[config.mk]
export PLATFORM = asap7
export DESIGN_NAME = layer1_neuron_mac_flat
export DESIGN_NICKNAME = d
export VERILOG_FILES = /design/src/rtl/layer1_neuron_mac_if.sv /design/src/rtl/layer1_neuron_mac.sv /design/src/flat_wrapper.sv
export SDC_FILE = /design/constraint.sdc
export NUM_CORES = 1
export LEC_CHECK = 0
export BUFFER_PORTS_ARGS = -buffer_cell BUFx2_ASAP7_75t_R
export CORE_MARGIN = 2
export CORE_UTILIZATION = 45
export CORNER = BC
export CTS_CLUSTER_DIAMETER = 15
export DETAILED_ROUTE_END_ITERATION = 6
export GPL_ROUTABILITY_DRIVEN = 0
export HOLD_SLACK_MARGIN = 10.0
export PLACE_DENSITY = 0.75
export SYNTH_ARGS = -nofsm -noshare
export SYNTH_HDL_FRONTEND = slang
export SYNTH_SLANG_ARGS = --single-unit
[constraint.sdc]
# times in ps, capacitances in fF
create_clock -name clk -period 1807 [get_ports clk]
set_input_delay 361.4 -clock clk [delete_from_list [all_inputs] [get_ports clk]]
set_output_delay 361.4 -clock clk [all_outputs]
set_load 1 [all_outputs]
[src/rtl/layer1_neuron_mac_if.sv]
// Bus bundle for the layer-1 MAC: activation input stream, weight ROM port and
// result output stream. The engine uses the slave view, its environment the master view.
interface layer1_neuron_mac_if #(
  parameter int ACT_W = 16
);
  logic             in_valid;
  logic             in_ready;
  logic [ACT_W-1:0] in_data;
  logic [7:0]       weight_addr;
  logic [19:0]      weight_data;
  logic             out_valid;
  logic             out_ready;
  logic [ACT_W-1:0] out_data;
  logic [7:0]       out_idx;
  logic             out_last;

  modport slave (
    input  in_valid, in_data, weight_data, out_ready,
    output in_ready, weight_addr, out_valid, out_data, out_idx, out_last
  );

  modport master (
    output in_valid, in_data, weight_data, out_ready,
    input  in_ready, weight_addr, out_valid, out_data, out_idx, out_last
  );
endinterface

[src/rtl/layer1_neuron_mac.sv]
// Layer-1 dot-product engine: buffers one activation vector, then runs one MAC per
// cycle per neuron against the weight ROM. Optional ReLU on results: `define LAYER1_RELU_EN.
module layer1_neuron_mac #(
  parameter int NUM_INPUTS  = 16,
  parameter int NUM_NEURONS = 16,
  parameter int ACT_W       = 16,
  parameter int ACC_W       = 40
) (
  input logic                clk,
  input logic                rst,
  layer1_neuron_mac_if.slave bus
);
  localparam int PROD_W = 20 + ACT_W;
  localparam int IDX_W  = (NUM_INPUTS > 1) ? $clog2(NUM_INPUTS) : 1;

  localparam logic [7:0] LAST_I = 8'(NUM_INPUTS - 1);
  localparam logic [7:0] LAST_N = 8'(NUM_NEURONS - 1);

  localparam logic signed [ACC_W-1:0] RND_HALF = ACC_W'(2 ** 18);
  localparam logic signed [ACC_W-1:0] SAT_MAX  = ACC_W'(2 ** (ACT_W - 1) - 1);
  localparam logic signed [ACC_W-1:0] SAT_MIN  = ~SAT_MAX;
  localparam logic [ACT_W-1:0]        RES_MAX  = {1'b0, {(ACT_W-1){1'b1}}};
  localparam logic [ACT_W-1:0]        RES_MIN  = {1'b1, {(ACT_W-1){1'b0}}};

  typedef enum logic [1:0] {LOAD, COMPUTE, OUTPUT} state_t;

  state_t                  state;
  logic [ACT_W-1:0]        act_buf [NUM_INPUTS];
  logic [7:0]              ld_cnt;
  logic [7:0]              i_cnt;
  logic [7:0]              n_cnt;
  logic signed [ACC_W-1:0] acc;

  logic                    in_ready_q;
  logic                    out_valid_q;
  logic [ACT_W-1:0]        out_data_q;
  logic [7:0]              out_idx_q;
  logic                    out_last_q;

  logic signed [19:0]       weight_s;
  logic signed [ACT_W-1:0]  act_s;
  logic signed [PROD_W-1:0] prod;
  logic signed [ACC_W-1:0]  acc_nxt;
  logic signed [ACC_W-1:0]  rnd;
  logic signed [ACC_W-1:0]  shifted;
  logic [ACT_W-1:0]         result;
  logic                     in_fire;

  // n_cnt/i_cnt are only touched by the compute path, so the address naturally
  // holds its last value through OUTPUT and LOAD.
  assign bus.weight_addr = n_cnt * 8'(NUM_INPUTS) + i_cnt;
  assign bus.in_ready    = in_ready_q;
  assign bus.out_valid   = out_valid_q;
  assign bus.out_data    = out_data_q;
  assign bus.out_idx     = out_idx_q;
  assign bus.out_last    = out_last_q;

  assign in_fire = (state == LOAD) && bus.in_valid && in_ready_q;

  // NOTE: every variable gets a default at the top of always_comb so no path can infer a latch.
  always_comb begin
    weight_s = '0;
    act_s    = '0;
    prod     = '0;
    acc_nxt  = '0;
    rnd      = '0;
    shifted  = '0;
    result   = '0;

    // Sign-magnitude to two's complement; negative zero falls out as 0.
    if (bus.weight_data[19]) weight_s = -$signed({1'b0, bus.weight_data[18:0]});
    else                     weight_s =  $signed({1'b0, bus.weight_data[18:0]});

    act_s   = $signed(act_buf[i_cnt[IDX_W-1:0]]);
    prod    = weight_s * act_s;
    acc_nxt = acc + ACC_W'(prod);

    rnd     = acc_nxt + RND_HALF;
    shifted = rnd >>> 19;
    if (shifted > SAT_MAX)      result = RES_MAX;
    else if (shifted < SAT_MIN) result = RES_MIN;
    else                        result = shifted[ACT_W-1:0];

`ifdef LAYER1_RELU_EN
    if (result[ACT_W-1]) result = '0;
`else
    result = result;
`endif
  end

  // NOTE: the activation buffer has no reset; it is always fully rewritten before being read.
  always_ff @(posedge clk) begin
    if (in_fire) act_buf[ld_cnt[IDX_W-1:0]] <= bus.in_data;
  end

  // NOTE: sequential state uses non-blocking assignments only, so every register sees pre-edge values.
  always_ff @(posedge clk) begin
    if (rst) begin
      state       <= LOAD;
      in_ready_q  <= 1'b1;
      out_valid_q <= 1'b0;
      out_data_q  <= '0;
      out_idx_q   <= '0;
      out_last_q  <= 1'b0;
      ld_cnt      <= '0;
      i_cnt       <= '0;
      n_cnt       <= '0;
      acc         <= '0;
    end else begin
      unique case (state)
        LOAD: begin
          if (in_fire) begin
            if (ld_cnt == LAST_I) begin
              ld_cnt     <= '0;
              in_ready_q <= 1'b0;
              n_cnt      <= '0;
              i_cnt      <= '0;
              acc        <= '0;
              state      <= COMPUTE;
            end else begin
              ld_cnt <= ld_cnt + 8'd1;
            end
          end
        end

        COMPUTE: begin
          acc <= acc_nxt;
          if (i_cnt == LAST_I) begin
            // The final term is folded in combinationally so the result lands one cycle later.
            out_valid_q <= 1'b1;
            out_data_q  <= result;
            out_idx_q   <= n_cnt;
            out_last_q  <= (n_cnt == LAST_N);
            state       <= OUTPUT;
          end else begin
            i_cnt <= i_cnt + 8'd1;
          end
        end

        OUTPUT: begin
          if (bus.out_ready) begin
            out_valid_q <= 1'b0;
            if (out_last_q) begin
              in_ready_q <= 1'b1;
              state      <= LOAD;
            end else begin
              n_cnt <= n_cnt + 8'd1;
              i_cnt <= '0;
              acc   <= '0;
              state <= COMPUTE;
            end
          end
        end

        default: state <= LOAD;
      endcase
    end
  end
endmodule

[src/flat_wrapper.sv]
// flat-port wrapper written by rule: the top's interface ports become plain ports
module layer1_neuron_mac_flat 
#(
  parameter int NUM_INPUTS  = 16,
  parameter int NUM_NEURONS = 16,
  parameter int ACT_W       = 16,
  parameter int ACC_W       = 40
)
  (clk, rst, bus_in_valid, bus_in_data, bus_weight_data, bus_out_ready, bus_in_ready, bus_weight_addr, bus_out_valid, bus_out_data, bus_out_idx, bus_out_last);
  layer1_neuron_mac_if #(.ACT_W(ACT_W)) bus_i ();
  input logic clk;
  input logic rst;
  input wire logic [$bits(bus_i.in_valid)-1:0] bus_in_valid;
  input wire logic [$bits(bus_i.in_data)-1:0] bus_in_data;
  input wire logic [$bits(bus_i.weight_data)-1:0] bus_weight_data;
  input wire logic [$bits(bus_i.out_ready)-1:0] bus_out_ready;
  output wire logic [$bits(bus_i.in_ready)-1:0] bus_in_ready;
  output wire logic [$bits(bus_i.weight_addr)-1:0] bus_weight_addr;
  output wire logic [$bits(bus_i.out_valid)-1:0] bus_out_valid;
  output wire logic [$bits(bus_i.out_data)-1:0] bus_out_data;
  output wire logic [$bits(bus_i.out_idx)-1:0] bus_out_idx;
  output wire logic [$bits(bus_i.out_last)-1:0] bus_out_last;
  assign bus_i.in_valid = bus_in_valid;
  assign bus_i.in_data = bus_in_data;
  assign bus_i.weight_data = bus_weight_data;
  assign bus_i.out_ready = bus_out_ready;
  assign bus_in_ready = bus_i.in_ready;
  assign bus_weight_addr = bus_i.weight_addr;
  assign bus_out_valid = bus_i.out_valid;
  assign bus_out_data = bus_i.out_data;
  assign bus_out_idx = bus_i.out_idx;
  assign bus_out_last = bus_i.out_last;
  layer1_neuron_mac #(.NUM_INPUTS(NUM_INPUTS), .NUM_NEURONS(NUM_NEURONS), .ACT_W(ACT_W), .ACC_W(ACC_W)) u_core (.clk(clk), .rst(rst), .bus(bus_i));
endmodule
[asap7_excerpts/config.mk]
# Some lines of asap7/config.mk
# The design's config.mk overrides what is set with ?=.
export DONT_USE_CELLS          = *x1p*_ASAP7* *xp*_ASAP7*
export DONT_USE_CELLS          += SDF* ICG*
export MIN_ROUTING_LAYER       ?= M2
export MIN_CLK_ROUTING_LAYER   ?= M4
export MAX_ROUTING_LAYER       ?= M7
[asap7_excerpts/tech.lef]
# Some lines of asap7/lef/asap7_tech_1x_201209.lef
LAYER M1
  TYPE ROUTING ;
  DIRECTION VERTICAL ;
  PITCH 0.036 ;
  WIDTH 0.018 ;
END M1
LAYER M2
  TYPE ROUTING ;
  DIRECTION HORIZONTAL ;
  WIDTH 0.018 ;
  PITCH 0.045 0.036 ;
END M2
LAYER M3
  TYPE ROUTING ;
  DIRECTION VERTICAL ;
  PITCH 0.036 ;
  WIDTH 0.018 ;
END M3
LAYER M4
  TYPE ROUTING ;
  DIRECTION HORIZONTAL ;
  PITCH 0.048 ;
  WIDTH 0.024 ;
END M4
LAYER M5
  TYPE ROUTING ;
  DIRECTION VERTICAL ;
  PITCH 0.048 ;
  WIDTH 0.024 ;
END M5
LAYER M6
  TYPE ROUTING ;
  DIRECTION HORIZONTAL ;
  PITCH 0.064 ;
  WIDTH 0.032 ;
END M6
LAYER M7
  TYPE ROUTING ;
  DIRECTION VERTICAL ;
  PITCH 0.064 ;
  WIDTH 0.032 ;
  TYPE ROUTING ;
  DIRECTION VERTICAL ;
END M7
# Some lines of asap7/lef/asap7sc7p5t_28_R_1x_220121a.lef
SITE asap7sc7p5t
  CLASS CORE ;
  SIZE 0.054 BY 0.270 ;
END asap7sc7p5t
[asap7_excerpts/setRC.tcl]
# Some lines of asap7/setRC.tcl
# Resistance in kohm and capacitance in fF, per um of wire. Final timing uses extracted values instead.
set_layer_rc -layer M2 -resistance 4.62311E-02 -capacitance 1.84542E-01
set_layer_rc -layer M3 -resistance 3.63251E-02 -capacitance 1.53955E-01
set_layer_rc -layer M4 -resistance 2.03083E-02 -capacitance 1.89434E-01
set_layer_rc -layer M5 -resistance 1.93005E-02 -capacitance 1.71593E-01
set_layer_rc -layer M6 -resistance 1.18619E-02 -capacitance 1.76146E-01
set_layer_rc -layer M7 -resistance 1.25311E-02 -capacitance 1.47030E-01
set_wire_rc -signal -resistance 3.23151E-02 -capacitance 1.73323E-01
set_wire_rc -clock -resistance 5.13971E-02 -capacitance 1.44549E-01
[asap7_excerpts/cells.lib]
/* An excerpt, not the whole library; the values are those that the flow read. Cells: for some kinds
   of gate, the type with the most total area after synthesis (run 1). It also covers part of the
   worst setup path after synthesis (run 1). Some of that path's arcs have their delay table, with
   only the index points near the path's slews and loads. Where several tables fit an arc's edges,
   the slowest sets its delay; tables that set no delay on this path are left out. Further tables
   are examples, with their first few index points only. Units and nominal conditions, the same in
   each file, are given once. Everything else is left out. */
/* asap7/lib/NLDM/asap7sc7p5t_AO_RVT_FF_nldm_211120.lib.gz */
library (asap7sc7p5t_AO_RVT_FF_nldm_211120) {
  delay_model : table_lookup;
  capacitive_load_unit (1,ff);
  leakage_power_unit : "1pW";
  time_unit : "1ps";
  voltage_unit : "1V";
  nom_temperature : 0;
  nom_voltage : 0.77;
  operating_conditions (PVT_0P77V_0C) {
    process : 1;
    temperature : 0;
    voltage : 0.77;
  }
  lu_table_template (delay_template_7x7_x1) {
    variable_1 : input_net_transition;
    variable_2 : total_output_net_capacitance;
  }
  cell (AOI221x1_ASAP7_75t_R) {
    area : 0.20412;
    pin (Y) {
      direction : output;
      function : "(!A1 * !B1 * !C) + (!A1 * !B2 * !C) + (!A2 * !B1 * !C) + (!A2 * !B2 * !C)";
      max_capacitance : 46.08;
      timing () {
        related_pin : "B1";
        timing_sense : negative_unate;
        timing_type : combinational;
        when : "(A1 * !A2 * B2 * !C)";
        cell_rise (delay_template_7x7_x1) {
          index_1 ("5, 10, 20");
          index_2 ("0.72, 1.44");
          values ( \
            "9.53619, 12.3311", \
            "10.6883, 13.521", \
            "12.5354, 15.7344" \
          );
        }
      }
    }
    pin (A1) {
      direction : input;
      capacitance : 0.975663;
    }
    pin (A2) {
      direction : input;
      capacitance : 0.929709;
    }
    pin (B1) {
      direction : input;
      capacitance : 0.978058;
    }
    pin (B2) {
      direction : input;
      capacitance : 0.937198;
    }
    pin (C) {
      direction : input;
      capacitance : 0.953341;
    }
  }
}
/* asap7/lib/NLDM/asap7sc7p5t_INVBUF_RVT_FF_nldm_220122.lib.gz */
library (asap7sc7p5t_INVBUF_RVT_FF_nldm_211120) {
  lu_table_template (delay_template_7x7_x1) {
    variable_1 : input_net_transition;
    variable_2 : total_output_net_capacitance;
  }
  cell (BUFx2_ASAP7_75t_R) {
    area : 0.0729;
    pin (Y) {
      direction : output;
      function : "A";
      max_capacitance : 92.16;
      timing () {
        related_pin : "A";
        timing_sense : positive_unate;
        timing_type : combinational;
        cell_fall (delay_template_7x7_x1) {
          index_1 ("5, 10");
          index_2 ("2.88, 5.76, 11.52");
          values ( \
            "15.6055, 19.421, 26.363", \
            "17.2451, 21.0313, 27.9712" \
          );
        }
      }
    }
    pin (A) {
      direction : input;
      capacitance : 0.577042;
    }
  }
  cell (INVx1_ASAP7_75t_R) {
    area : 0.04374;
    leakage_power () {
      value : 32.6162;
    }
    pin (Y) {
      direction : output;
      function : "!A";
      max_capacitance : 46.08;
      timing () {
        related_pin : "A";
        timing_sense : negative_unate;
        timing_type : combinational;
        cell_rise (delay_template_7x7_x1) {
          index_1 ("10, 20, 40");
          index_2 ("0.72, 1.44, 2.88, 5.76");
          values ( \
            "6.61307, 8.77241, 12.5882, 20.1878", \
            "8.68634, 11.5546, 16.0743, 23.6779", \
            "11.5826, 15.3862, 21.4407, 30.6086" \
          );
        }
      }
    }
    pin (A) {
      direction : input;
      capacitance : 0.683716;
    }
  }
}
/* asap7/lib/NLDM/asap7sc7p5t_OA_RVT_FF_nldm_211120.lib.gz */
library (asap7sc7p5t_OA_RVT_FF_nldm_211120) {
  lu_table_template (delay_template_7x7_x1) {
    variable_1 : input_net_transition;
    variable_2 : total_output_net_capacitance;
  }
  cell (OAI21x1_ASAP7_75t_R) {
    area : 0.11664;
    pin (Y) {
      direction : output;
      function : "(!A1 * !A2) + (!B)";
      max_capacitance : 46.08;
      timing () {
        related_pin : "B";
        timing_sense : negative_unate;
        timing_type : combinational;
        when : "(!A1 * A2)";
        cell_rise (delay_template_7x7_x1) {
          index_1 ("10, 20, 40");
          index_2 ("0.72, 1.44");
          values ( \
            "5.77036, 7.0775", \
            "7.50921, 9.28714", \
            "9.86958, 12.2873" \
          );
        }
      }
    }
    pin (A1) {
      direction : input;
      capacitance : 1.23921;
    }
    pin (A2) {
      direction : input;
      capacitance : 1.07892;
    }
    pin (B) {
      direction : input;
      capacitance : 1.37889;
    }
  }
}
/* asap7/lib/NLDM/asap7sc7p5t_SIMPLE_RVT_FF_nldm_211120.lib.gz */
library (asap7sc7p5t_SIMPLE_RVT_FF_nldm_250407) {
  lu_table_template (delay_template_7x7) {
    variable_1 : input_net_transition;
    variable_2 : total_output_net_capacitance;
  }
  power_lut_template (power_template_7x7) {
    variable_1 : input_transition_time;
    variable_2 : total_output_net_capacitance;
  }
  cell (AND2x2_ASAP7_75t_R) {
    area : 0.08748;
    pin (Y) {
      direction : output;
      function : "(A * B)";
      max_capacitance : 92.16;
      timing () {
        related_pin : "B";
        timing_sense : positive_unate;
        timing_type : combinational;
        cell_rise (delay_template_7x7) {
          index_1 ("10, 20");
          index_2 ("1.44, 2.88, 5.76, 11.52");
          values ( \
            "16.0074, 18.5079, 22.8394, 30.7643", \
            "18.674, 21.1732, 25.5252, 33.439" \
          );
        }
      }
    }
    pin (A) {
      direction : input;
      capacitance : 0.565527;
    }
    pin (B) {
      direction : input;
      capacitance : 0.577011;
    }
  }
  cell (FAx1_ASAP7_75t_R) {
    area : 0.20412;
    cell_leakage_power : 145.43;
    leakage_power () {
      value : 145.43;
    }
    pin (CON) {
      direction : output;
      function : "(!A * !B) + (!A * !CI) + (!B * !CI)";
      max_capacitance : 46.08;
      internal_power () {
        related_pin : "CI";
        rise_power (power_template_7x7) {
          index_1 ("5, 10, 20");
          index_2 ("0.72, 1.44");
          values ( \
            "0.563796, 0.567679", \
            "0.555499, 0.561588", \
            "0.542444, 0.551325" \
          );
        }
      }
    }
    pin (SN) {
      direction : output;
      function : "(A * B * !CI) + (A * !B * CI) + (!A * B * CI) + (!A * !B * !CI)";
      max_capacitance : 46.08;
    }
    pin (A) {
      direction : input;
      capacitance : 2.04328;
    }
    pin (B) {
      direction : input;
      capacitance : 2.24198;
    }
    pin (CI) {
      direction : input;
      capacitance : 1.65129;
    }
  }
  cell (NOR2x1_ASAP7_75t_R) {
    area : 0.08748;
    cell_leakage_power : 45.8729;
    leakage_power () {
      value : 45.8729;
    }
    pin (Y) {
      direction : output;
      function : "(!A * !B)";
      max_capacitance : 46.08;
    }
    pin (A) {
      direction : input;
      capacitance : 1.08944;
    }
    pin (B) {
      direction : input;
      capacitance : 1.10419;
    }
  }
  cell (OR3x1_ASAP7_75t_R) {
    area : 0.08748;
    pin (Y) {
      direction : output;
      function : "(A) + (B) + (C)";
      max_capacitance : 46.08;
      timing () {
        related_pin : "C";
        timing_sense : positive_unate;
        timing_type : combinational;
        cell_fall (delay_template_7x7) {
          index_1 ("10, 20, 40");
          index_2 ("0.72, 1.44, 2.88, 5.76");
          values ( \
            "20.6325, 23.1986, 27.4568, 34.8433", \
            "22.3352, 24.8895, 29.1497, 36.5426", \
            "24.8863, 27.5249, 31.9081, 39.4055" \
          );
        }
      }
    }
    pin (A) {
      direction : input;
      capacitance : 0.653695;
    }
    pin (B) {
      direction : input;
      capacitance : 0.613187;
    }
    pin (C) {
      direction : input;
      capacitance : 0.646268;
    }
  }
  cell (XOR2x2_ASAP7_75t_R) {
    area : 0.16038;
    pin (Y) {
      direction : output;
      function : "(A * !B) + (!A * B)";
      max_capacitance : 92.16;
      timing () {
        related_pin : "B";
        timing_sense : non_unate;
        timing_type : combinational;
        cell_rise (delay_template_7x7) {
          index_1 ("5, 10, 20");
          index_2 ("1.44, 2.88, 5.76");
          values ( \
            "23.7563, 26.3745, 30.8549", \
            "25.3921, 28.0178, 32.4869", \
            "28.3523, 30.9757, 35.4471" \
          );
        }
      }
    }
    pin (A) {
      direction : input;
      capacitance : 0.995826;
    }
    pin (B) {
      direction : input;
      capacitance : 1.08174;
    }
  }
}
/* asap7/lib/NLDM/asap7sc7p5t_SEQ_RVT_FF_nldm_220123.lib */
library (asap7sc7p5t_SEQ_RVT_FF_nldm_220123) {
  power_lut_template (passive_power_template_7x1) {
    variable_1 : input_transition_time;
  }
  cell (DFFHQNx1_ASAP7_75t_R) {
    area : 0.2916;
    leakage_power () {
      value : 150.698;
    }
    pin (QN) {
      direction : output;
      function : "IQN";
      max_capacitance : 46.08;
    }
    pin (CLK) {
      direction : input;
      capacitance : 0.52201;
      internal_power () {
        when : "(!D * !QN)";
        fall_power (passive_power_template_7x1) {
          index_1 ("5, 10, 20");
          values ( \
            "0.729938, 0.724046, 0.718802" \
          );
        }
      }
    }
    pin (D) {
      direction : input;
      capacitance : 0.62135;
    }
    ff (IQN,IQNN) {
      clocked_on : "CLK";
      next_state : "!D";
    }
  }
}
After elaboration in Yosys (flattened, before gate mapping)

Memory sizes are Yosys's and may differ from the RTL's. A register that Yosys moved wholly into a read port is not among the register bits.
Cells that the tools add are included.

Multiply operators: 1
Reductions and logical operators: 14
Add/sub/neg operators: 7
Equality and inequality tests: 12
$lt $le $gt $ge: 2
Multiplexer cells: 36

Operators with widths:

| kind                     | count |
|---|---|
| $mux W40                 | 4 |
| $pmux W40 S3             | 1 |
| $mux W8                  | 8 |
| $add A40 B20 Y40 const B | 1 |
| $add A40 B36 Y40         | 1 |
| $mul A20 B16 Y36         | 1 |
| $mux W16                 | 2 |
| $add A8 B1 Y8 const B    | 3 |
| $eq A8 B4 Y1 const B     | 3 |
| $pmux W8 S3              | 1 |
| $gt A21 B16 Y1 const B   | 1 |
| $lt A21 B16 Y1 const B   | 1 |
| $mux W20                 | 1 |
| $neg A19 Y20             | 1 |
| $pmux W8 S2              | 1 |
| $reduce_and A5 Y1        | 3 |
| $mux W1                  | 9 |
| $add A8 B8 Y8            | 1 |
| $mux W2                  | 4 |
| $mux W4                  | 2 |
| $ne A2 B2 Y1 const B     | 4 |
| $ne A2 B1 Y1 const B     | 3 |
| $pmux W2 S3              | 1 |
| $reduce_and A6 Y1        | 1 |
| 10 further kinds         | 14 |

Logic and storage cells: 83
Memories: 1
Bits of input ports: 40
RAM bits: 256
Register bits after elaboration: 93
Output and inout port bits: 35

Memories:

| memory         | depth | bits a word | read ports | clocked after Yosys merged registers in | wr ports | RTL line                | text |
|---|---|---|---|---|---|---|---|
| u_core.act_buf | 16    | 16          | 1          | 1                                       | 1        | layer1_neuron_mac.sv:28 | `logic [ACT_W-1:0] act_buf [NUM_INPUTS];` |

Depth between registers and ports, before layout

Gate-level depths: netlist (run 1).

Depth in word-level cells: 8
Depth in mapped cells: 45
Mapped depth without buffers: 37

Worst setup path before layout (run 1)

No wires, ideal clock.

Kind: input to register
Start point: input bus_weight_data[0]
End point: register u_core.out_data_q[4] (netlist: u_core.bus.out_data[4])
Data required time: 1793.7 ps
Setup time: 13.3 ps
Cell stages on the path: 37
Arrival time: 1364.2 ps
Path slack: 429.6 ps
Buffers on the path: 5
Cells stage by stage: BUFx2 > OR4x1 > OR3x1 > OR4x1 > OR4x1 > OR3x1 > OA21x2 > AO21x1 > AO21x1 > BUFx2 > AND2x2 > INVx1 > AO21x1 > OA21x2 > NOR2x1 > FAx1 > FAx1 > FAx1 > INVx1 > FAx1 > BUFx2 > XOR2x2 > NAND3x1 > OR3x1 > MAJx2 > MAJx2 > OAI21x1 > AO21x1 > XOR2x2 > AND2x2 > AND2x2 > AND3x1 > XNOR2x2 > AO33x2 > BUFx3 > BUFx6f > AOI221x1

Word-level cells in the longest chain between the ends: 8
Elaborated cells between the ends (all ways): 9
Classes of those cells: 3 x add/sub; 1 x mul; 2 x order compare; 3 x mux

Ends and longest elaborated chain:

| element              | RTL line                 | text |
|---|---|---|
| from (decl)          | flat_wrapper.sv:15       | `input wire logic [$bits(bus_i.weight_data)-1:0] bus_weight_data;` |
| $neg A19 Y20         | layer1_neuron_mac.sv:71  | `if (bus.weight_data[19]) weight_s = -$signed({1'b0, bus.weight_data[18:0]});` |
| $mux W20 (*)         | layer1_neuron_mac.sv:71  |  |
| $mul A20 B16 Y36 (*) | layer1_neuron_mac.sv:75  | `prod = weight_s * act_s;` |
| $add A40 B36 Y40 (*) | layer1_neuron_mac.sv:76  | `acc_nxt = acc + ACC_W'(prod);` |
| $add A40 B20 Y40 (*) | layer1_neuron_mac.sv:78  | `rnd = acc_nxt + RND_HALF;` |
| $lt A21 B16 Y1       | layer1_neuron_mac.sv:81  | `else if (shifted < SAT_MIN) result = RES_MIN;` |
| $mux W16             | layer1_neuron_mac.sv:81  |  |
| $mux W16 (*)         | layer1_neuron_mac.sv:80  | `if (shifted > SAT_MAX) result = RES_MAX;` |
| to (signal assigned) | layer1_neuron_mac.sv:131 | `out_data_q <= result;` |
| to (decl)            | layer1_neuron_mac.sv:36  | `logic [ACT_W-1:0] out_data_q;` |

Mark *: on every way between the ends. The rest lies on a longest branch, timed or not.
A chain may end at the register's enable or synchronous reset.

Worst setup path in the final report (run 1)

Start point: input bus_weight_data[0]
End point: register u_core.out_data_q[7] (netlist: u_core.bus.out_data[7])

Same word-level chain as after synthesis.

The excerpt's cells in the synthesized netlist (run 1)

Instances and area:

| library cell     | count | area (um2) |
|---|---|---|
| DFFHQNx1         | 353   | 102.935 |
| FAx1             | 339   | 69.197 |
| NOR2x1           | 535   | 46.802 |
| INVx1            | 749   | 32.761 |
| BUFx2            | 204   | 14.872 |
| AND2x2           | 162   | 14.172 |
| XOR2x2           | 76    | 12.189 |
| OR3x1            | 125   | 10.935 |
| AOI221x1         | 16    | 3.266 |
| OAI21x1          | 22    | 2.566 |
| other types (41) | 1321  | 143.380 |
| total            | 3902  | 453.074 |

Cell delays on the worst setup path before layout (run 1)

No wires, ideal clock.

Kind: input to register
Arrival at the input port: 361.4 ps

Arc by arc:

| library cell    | arc     | edge in and out | input transition (ps) | load (fF) | cell delay (ps) |
|---|---|---|---|---|---|
| BUFx2           | A to Y  | fall to fall    | 0.0                   | 7.78      | 20.2 |
| OR4x1           | D to Y  | fall to fall    | 22.1                  | 1.87      | 32.3 |
| OR3x1           | C to Y  | fall to fall    | 15.8                  | 2.50      | 27.3 |
| OR4x1           | D to Y  | fall to fall    | 17.2                  | 2.50      | 33.7 |
| OR4x1           | D to Y  | fall to fall    | 18.9                  | 1.87      | 31.9 |
| OR3x1           | C to Y  | fall to fall    | 15.8                  | 1.23      | 23.4 |
| OA21x2          | A2 to Y | fall to fall    | 11.1                  | 1.55      | 18.8 |
| AO21x1          | B to Y  | fall to fall    | 8.4                   | 4.06      | 24.6 |
| AO21x1          | B to Y  | fall to fall    | 22.9                  | 0.58      | 18.2 |
| BUFx2           | A to Y  | fall to fall    | 6.8                   | 4.99      | 19.0 |
| AND2x2          | A to Y  | fall to fall    | 15.4                  | 8.35      | 27.5 |
| INVx1           | A to Y  | fall to rise    | 23.8                  | 2.36      | 15.3 |
| [16 not listed] | -       | -               | -                     | -         | - |
| MAJx2           | C to Y  | fall to fall    | 9.2                   | 1.38      | 20.5 |
| OAI21x1         | B to Y  | fall to rise    | 10.1                  | 0.63      | 5.6 |
| AO21x1          | B to Y  | rise to rise    | 11.7                  | 1.08      | 13.3 |
| XOR2x2          | B to Y  | rise to rise    | 10.1                  | 2.41      | 27.2 |
| AND2x2          | B to Y  | rise to rise    | 11.9                  | 3.90      | 20.5 |
| AND2x2          | B to Y  | rise to rise    | 15.6                  | 1.73      | 18.0 |
| AND3x1          | A to Y  | rise to rise    | 9.5                   | 1.01      | 18.2 |
| XNOR2x2         | B to Y  | rise to fall    | 11.0                  | 0.51      | 24.3 |
| AO33x2          | B2 to Y | fall to fall    | 6.3                   | 0.69      | 27.1 |
| BUFx3           | A to Y  | fall to fall    | 9.4                   | 6.22      | 18.3 |
| BUFx6f          | A to Y  | fall to fall    | 13.5                  | 9.78      | 18.0 |
| AOI221x1        | B1 to Y | fall to rise    | 11.8                  | 0.62      | 10.6 |

Arrival time: 1364.2 ps
Data required time: 1793.7 ps
Path slack: 429.6 ps

==> impl_metrics.toml, run 1 <==
[run_status]
status = "complete, no violations"

[yosys]
avgSynthCellArea_um2 = 0.116
yosysMostFrequentCell = "INVx1"
synthSimpleGateAreaFrac_pct = 24.9
synth_top_cell_by_area = "DFFHQNx1"
synth_comb_area_leader = "simple AND/OR/NAND/NOR gates"
synthTopCellsByArea = "DFFHQNx1, FAx1, NOR2x1"
syn_area_um2 = 453
synth_fa_ha_area_share_pct = 17.4
synthCells = 3902
yosys.area.top_type_share_pct = 22.7
synth_seq_cells = 353
synthTopCellsByCount = "INVx1, NOR2x1, DFFHQNx1"
synthArstFlopShare_pct = 0
yosysWarningCount = 1
synth_cell_type_count = 51
synth_fp_nets = 4281
yosys.area_share.xor_xnor_pct = 7.97
synth-main-ff-cell = "DFFHQNx1"
synth-compound-area-share_pct = 16.1
seq_area_frac_synth_pct = 22.7

[timing]
hold_viol_final = 0
tightest_slew_ps = 251
final.period_utilization_pct = 81.4
setup_tns_ps = 0
slew_headroom_pct = 21.7
max_clock_freq_mhz = 680
grt_setup_unrepaired = "false"
finClkSkew_ps = 11.6
maxSlewViolCount = 0
setup_viol = 0
finalCriticalPeriod_ps = 1472

[placed_design]
io_buffers = 74
dp_hpwl_um = 6710
post-place-cells = 4071
place_area_um2 = 452

[cells_and_area]
fin_nets = 4181
n_antenna_cell = 0
finalNonFillerCells = 4103
drive_gt1_share_pct = 24.4
syn_to_final_growth_pct = 1.69
utilization_pct = 46.5
stdcell_area_um2 = 461

[clocking]
cts-buffers-inserted = 20
holdBufCountCts = 0
cts_buffer_depth = 3
path_clk_slew_ps = 13
cts_root_buf = "BUFx8"
cts_setup_buffers = 0
htree_levels = 1
cts_tree = "done"
cts-resized-gates = 0
clk_latency_ps = 76
clock-sinks = 353

[critical_path]
worst-path-max-fanout = 25
path_buf_inv = 3
endpoint = "u_core.bus.out_data[7]$_SDFFE_PP0P_"
endpoint_kind = "register"
slowest_stage = "FAx1"
startpoint = "bus_weight_data[0]"
cp_top_family = "adder cells"
cp_num_cells = 33
worstReg2RegEnd = "u_core.bus.out_data[7]$_SDFFE_PP0P_"
slowest_delay_ps = 150
critPathArrivalTime_ps = 1525
cp-start-kind = "primary input"
worstSetupPathType = "in2reg"
reg2regPathDepth = 30
required_ps = 1860
r2r_slack_ps = 521

[drt]
vias_per_cell = 7.29
wl_per_cell_um = 2.22
drtAntennaViolNets = 0
drt-initial-drc-count = 700
vias = 29900
drcViolationCount = 0
wirelength_um = 9110
dr.pass1.iters = 4

[floorplanning]
dieArea_um2 = 1280
rows = 116
die_h_um = 35.7
fp.dieW_um = 35.7
num_io_pins = 75
initial_core_util_pct = 45.7
core_area_um2 = 991

[grt]
first_global_vias = 28200
grt_max_degree = 78
grt.total_usage_pct = 8.53
overflow = 0
grt_pass1_wl_um = 14500

[flow_run]
max_cap_viol_count = 0

[hold_path]
hold_class = "reg2reg"
-- logic make-up (layout without fill, tap and decap cells) --
| group | count (synthesis) | after routing |
|---|---|---|
| and+or+nand+nor | 1261 | 1261 |
| xor gates and xnor gates | 225 | 225 |
| adders and majority gates | 413 | 413 |
| AOI/OAI and AO/OA | 682 | 682 |
| buffers and inverters | 968 | 878 |
| DFF | 353 | 353 |
-- cell usage in the layout (no fill, tap or decap), drive strengths merged, types with 22 or more instances in the layout --
master,Yosys,routed
INV,750,750
NOR2,535,535
DFFHQN,353,353
AO21,344,344
FA,339,339
NAND2,189,189
AND2,162,162
XNOR2,149,149
OA211,127,127
OR3,126,126
BUF,218,125
OR2,111,111
AND3,87,87
XOR2,76,76
MAJ,74,74
OA21,68,68
OAI22,25,25
OAI21,22,22
-- layer usage --
metal	vias to the layer above	wire length, µm	global-route usage, %
M1	11200	-	-
M2	17100	3250	19.2
M3	1455	4930	19.4
M4	144	724	1.02
M5	0	205	1.20
M6	0	0	0
M7	-	0	0
-- flip-flops by register name (all words and copies together) (netlist names), named ones only --
| name | count |
|---|---|
| u_core.acc | 40 |
| u_core.act_buf | 256 |
| u_core.bus.in_ready | 1 |
| u_core.bus.out_data | 16 |
| u_core.bus.out_idx | 8 |
| u_core.bus.out_last | 1 |
| u_core.bus.out_valid | 1 |
| u_core.i_cnt | 8 |
| u_core.ld_cnt | 8 |
| u_core.n_cnt | 8 |
| u_core.state | 2 |
-- how the worst min path moves through the flow --
stage / start / endpoint / slack (ps) / cells past startpoint
after floorplan: u_core.bus.out_data[0]$_SDFFE_PP0P_ / u_core.bus.out_data[0]$_SDFFE_PP0P_ / 41 / 1
after global placement: u_core.bus.out_data[5]$_SDFFE_PP0P_ / u_core.bus.out_data[5]$_SDFFE_PP0P_ / 42 / 1
after detailed placement: u_core.bus.out_data[4]$_SDFFE_PP0P_ / u_core.bus.out_data[4]$_SDFFE_PP0P_ / 42 / 1
after CTS: u_core.bus.out_data[11]$_SDFFE_PP0P_ / u_core.bus.out_data[11]$_SDFFE_PP0P_ / 43 / 1
after global routing: u_core.bus.out_data[8]$_SDFFE_PP0P_ / u_core.bus.out_data[8]$_SDFFE_PP0P_ / 44 / 1
final: u_core.bus.out_data[11]$_SDFFE_PP0P_ / u_core.bus.out_data[11]$_SDFFE_PP0P_ / 43 / 1
-- cell type report --
cell class                      count  area [µm²]
Multi-Input combinational cell   2581         301
Clock inverter                      3        1.22
Timing Repair Buffer               96        7.32
Sequential cell                   353         103
Clock buffer                       29        7.25
Fill cell                        4840         530
Tap cell                          291        8.49
Inverter                          750        32.8
-- per-stage QoR --
step                      setup WS (ps)  hold slack, ps
after floorplan                     430            40.7
after global routing                293            43.7
after CTS                           337            42.9
final                               335            42.6
after detailed placement            271            42.0
after global placement              277            42.4
Power of run 1 is left out: the tool's default activity adds up to more than one toggle a clock period on the data nets, which glitch-free logic cannot reach.
==> inputs of run 2 (changes only) <==
Clock period 1807 ps to 1410 ps, I/O delays scaled along.
==> run 2 against run 1 <==
  * Sequential cell count is the same
  * Worst hold slack gained 0.41 ps
  * Non-clock buffer count grew 4
  * Utilization grew 0.13 points
  * Worst setup slack lost 200 ps
  * Highest routed layer unchanged
==> impl_metrics.toml, run 2 (synthesis gave the netlist of run 1 again) <==
[run_status]
status = "complete, no violations"

[placed_design]
post-place-cells = 4075
dp_hpwl_um = 6800
io_buffers = 74

[drt]
dr.pass1.iters = 6
vias_per_cell = 7.33
drtAntennaViolNets = 0
wl_per_cell_um = 2.24
wirelength_um = 9210
drcViolationCount = 0
vias = 30100
drt-initial-drc-count = 704

[critical_path]
endpoint_kind = "register"
critPathArrivalTime_ps = 1325
cp-start-kind = "primary input"
required_ps = 1464
startpoint = "bus_weight_data[0]"
slowest_stage = "FAx1"
worstReg2RegEnd = "u_core.bus.out_data[0]$_SDFFE_PP0P_"
worstSetupPathType = "in2reg"
r2r_slack_ps = 200
worst-path-max-fanout = 15
reg2regPathDepth = 33
slowest_delay_ps = 112

[clocking]
cts_setup_buffers = 0
cts_buffer_depth = 3
clk_latency_ps = 75
holdBufCountCts = 0
path_clk_slew_ps = 14
cts-buffers-inserted = 20
clock-sinks = 353
cts_root_buf = "BUFx8"
cts_tree = "done"
htree_levels = 1
cts-resized-gates = 0

[cells_and_area]
syn_to_final_growth_pct = 1.98
drive_gt1_share_pct = 24.5
n_antenna_cell = 0
fin_nets = 4185
final_common_cell = "INVx1"
largest_reg_flops = 256
finalNonFillerCells = 4111
final_cell_mix = "INVx1, NOR2x1, DFFHQNx1"
fill_cells = 4907

[timing]
final.period_utilization_pct = 90.2
grt_setup_unrepaired = "false"
maxSlewViolCount = 0
finClkSkew_ps = 10.1
holdWs_ps = 43.0
setup_viol = 0
tightest_slew_ps = 261
slew_headroom_pct = 18.5
hold_viol_final = 0
finalCriticalPeriod_ps = 1272
setup_tns_ps = 0
max_clock_freq_mhz = 786

[hold_path]
min_path_cells = 1
min-delay-start = "u_core.bus.out_data[7]$_SDFFE_PP0P_"
min_to = "u_core.bus.out_data[7]$_SDFFE_PP0P_"
hold_class = "reg2reg"

[floorplanning]
die_h_um = 35.7
fp.dieW_um = 35.7
num_io_pins = 75
initial_core_util_pct = 45.7
dieArea_um2 = 1280
core_area_um2 = 991
rows = 116

[flow_run]
max_cap_viol_count = 0

[grt]
first_global_vias = 28200
grt.total_usage_pct = 8.58
overflow = 0
grt_max_degree = 92
grt_pass1_wl_um = 14500
## run 2: cell types whose count changed in the layout (fill, tap and decap cells not counted), sizes merged
cell and change:
CKINVDC -1, INV +5, BUF +4
## run 2: area by class of cell
type / count / area, µm² / area share, %
multi-input cells: 2581 / 301 / 65.1
flip-flops and latches: 353 / 103 / 22.3
inverters: 750 / 32.8 / 7.11
well taps: 291 / 8.49 / 1.84
clock buffers: 29 / 8.00 / 1.73
repair buffers: 100 / 7.73 / 1.67
clock inverters: 7 / 1.37 / 0.297
## run 2: worst max-delay path: cells and delay by family
family	cells	cell delay (ps)
and+or+nand+nor	12	312
adders and majority gates	6	344
xor gates and xnor gates	3	99
AOI/OAI and AO/OA	9	188
buffers and inverters	4	84
## run 2: layer usage
metal  routed length, µm  track usage, %  vias to the layer above  part of all wire, %
M1                     -               -                    11200                    -
M2                  3250            19.0                    17300                   35
M3                  4910            19.2                     1477                   53
M4                   791            1.40                      136                  8.6
M5                   252            1.57                        0                  2.7
M6                     0               0                        0                    0
M7                     0               0                        -                    0
## run 2: worst max path at each step
| stage | depth (start not counted) | slack [ps] | end |
|---|---|---|---|
| detailed placement | 34 | 76 | u_core.bus.out_data[0]$_SDFFE_PP0P_ |
| CTS | 34 | 142 | u_core.bus.out_data[0]$_SDFFE_PP0P_ |
| finish | 34 | 138 | u_core.bus.out_data[0]$_SDFFE_PP0P_ |
| global route | 34 | 104 | u_core.bus.out_data[7]$_SDFFE_PP0P_ |
| floorplan | 37 | 112 | u_core.bus.out_data[4]$_SDFFE_PP0P_ |
| global placement | 37 | 89 | u_core.bus.out_data[2]$_SDFFE_PP0P_ |
## run 2: per-stage QoR
stage | area (µm²) | setup WS [ps] | util (%)
global placement | 453 | 88.6 | 45.7
detailed placement | 453 | 75.9 | 45.7
finish | 462 | 138 | 46.6
floorplan | 453 | 112 | -
CTS | 462 | 142 | 46.6
global route | 462 | 104 | 46.6
Power of run 2 is left out for the same reason.
==> inputs of run 3 (changes only) <==
Settings changed: CTS_CLUSTER_DIAMETER 15 to 8, PLACE_DENSITY 0.75 to unset.
==> run 3 against run 2 <==
  * Critical path type unchanged
  * Final area grew 1.2%
  * Global-route usage grew 0.53 points
  * Highest routed layer unchanged
  * Count of clock-buffer cells in the layout grew 4
==> impl_metrics.toml, run 3 (synthesis gave the netlist of run 1 again) <==
[critical_path]
worst-path-max-fanout = 16
cp-start-kind = "primary input"
critPathArrivalTime_ps = 1318
required_ps = 1469
slowest_delay_ps = 72
slowest_stage = "FAx1"
endpoint_kind = "register"
worstSetupPathType = "in2reg"

[placed_design]
io_buffers = 74
dp_hpwl_um = 7190
post-place-cells = 4083
dp_worst_setup_slack_ps = 87.4

[grt]
first_global_vias = 27900
grt_max_degree = 102
grt.total_usage_pct = 9.11
overflow = 0
grt_pass1_wl_um = 15100

[clocking]
cts-resized-gates = 0
cts-buffers-inserted = 27
htree_levels = 1
cts_root_buf = "BUFx8"
cts_setup_buffers = 0
holdBufCountCts = 0
cts_tree = "done"
path_clk_slew_ps = 13
cts_buffer_depth = 3
clock-sinks = 353
clk_latency_ps = 81

[flow_run]
max_cap_viol_count = 0

[timing]
worst_slack_ps = 151
final.period_utilization_pct = 89.3
holdWs_ps = 42.6
finalCriticalPeriod_ps = 1259
grt_setup_unrepaired = "false"
finClkSkew_ps = 12.6
hold_viol_final = 0
tightest_slew_ps = 201
setup_viol = 0
maxSlewViolCount = 0
setup_tns_ps = 0
max_clock_freq_mhz = 794
slew_headroom_pct = 37.1

[cells_and_area]
syn_to_final_growth_pct = 3.20
final_cell_mix = "INVx1, NOR2x1, DFFHQNx1"
finalNonFillerCells = 4132
largest_reg_flops = 256
final_common_cell = "INVx1"
drive_gt1_share_pct = 24.9
fin_nets = 4200
n_antenna_cell = 0

[hold_path]
hold_class = "reg2reg"

[drt]
drtAntennaViolNets = 0
vias = 30000
drt-initial-drc-count = 589
wirelength_um = 9750
wl_per_cell_um = 2.36
drcViolationCount = 0
vias_per_cell = 7.25
dr.pass1.iters = 4

[floorplanning]
fp.dieW_um = 35.7
dieArea_um2 = 1280
initial_core_util_pct = 45.7
rows = 116
core_area_um2 = 991
num_io_pins = 75
die_h_um = 35.7

[run_status]
status = "complete, no violations"
-- run 3: cell types whose count changed in the layout (fill, tap and decap cells not counted), moves of 2 or more --
| cell | delta |
|---|---|
| CKINVDCx6p67 | +2 |
| CKINVDCx9p33 | +2 |
| CKINVDCx16 | +2 |
| CKINVDCx14 | +2 |
| BUFx3 | +7 |
| BUFx12 | -2 |
| BUFx16f | +7 |
-- run 3: layout make-up --
| class | count | area, µm² |
|---|---|---|
| clock buffer | 33 | 9.35 |
| sequential | 353 | 103 |
| inverter | 750 | 32.8 |
| fill | 5333 | 524 |
| timing repair buffer | 108 | 8.49 |
| tap | 291 | 8.49 |
| multi-input combinational | 2581 | 301 |
| clock inverter | 16 | 4.80 |
-- run 3: metrics by stage --
step                instance area, µm²  util, %
finish                             468     47.2
floorplan                          453        -
CTS                                468     47.2
global route                       468     47.2
global placement                   453     45.8
detailed placement                 453     45.8
-- run 3: worst paths after layout --
check | from | endpoint | slack [ps] | cells past startpoint
max | bus_weight_data[1] | u_core.bus.out_data[13]$_SDFFE_PP0P_ | 151 | 39
min | u_core.bus.out_data[11]$_SDFFE_PP0P_ | u_core.bus.out_data[11]$_SDFFE_PP0P_ | 43 | 1
max reg2reg | register | u_core.bus.out_data[14]$_SDFFE_PP0P_ | 261 | 32
min reg2reg | u_core.bus.out_data[11]$_SDFFE_PP0P_ | u_core.bus.out_data[11]$_SDFFE_PP0P_ | 43 | 1
-- run 3: layer usage --
layer / global-route usage (%) / vias up / wire [µm]
M1: - / 11300 / -
M4: 1.37 / 126 / 637
M2: 21.1 / 17400 / 3800
M6: 0 / 0 / 0
M3: 20.2 / 1159 / 5140
M5: 1.10 / 0 / 167
M7: 0 / - / 0
-- run 3: critical path: cells and delay by family --
family,cells,cell delay [ps]
AOI/OAI and AO/OA,8,200
xor gates and xnor gates,5,147
and+or+nand+nor,14,376
adders and majority gates,5,195
buffers and inverters,7,104
Power of run 3 is left out for the same reason.
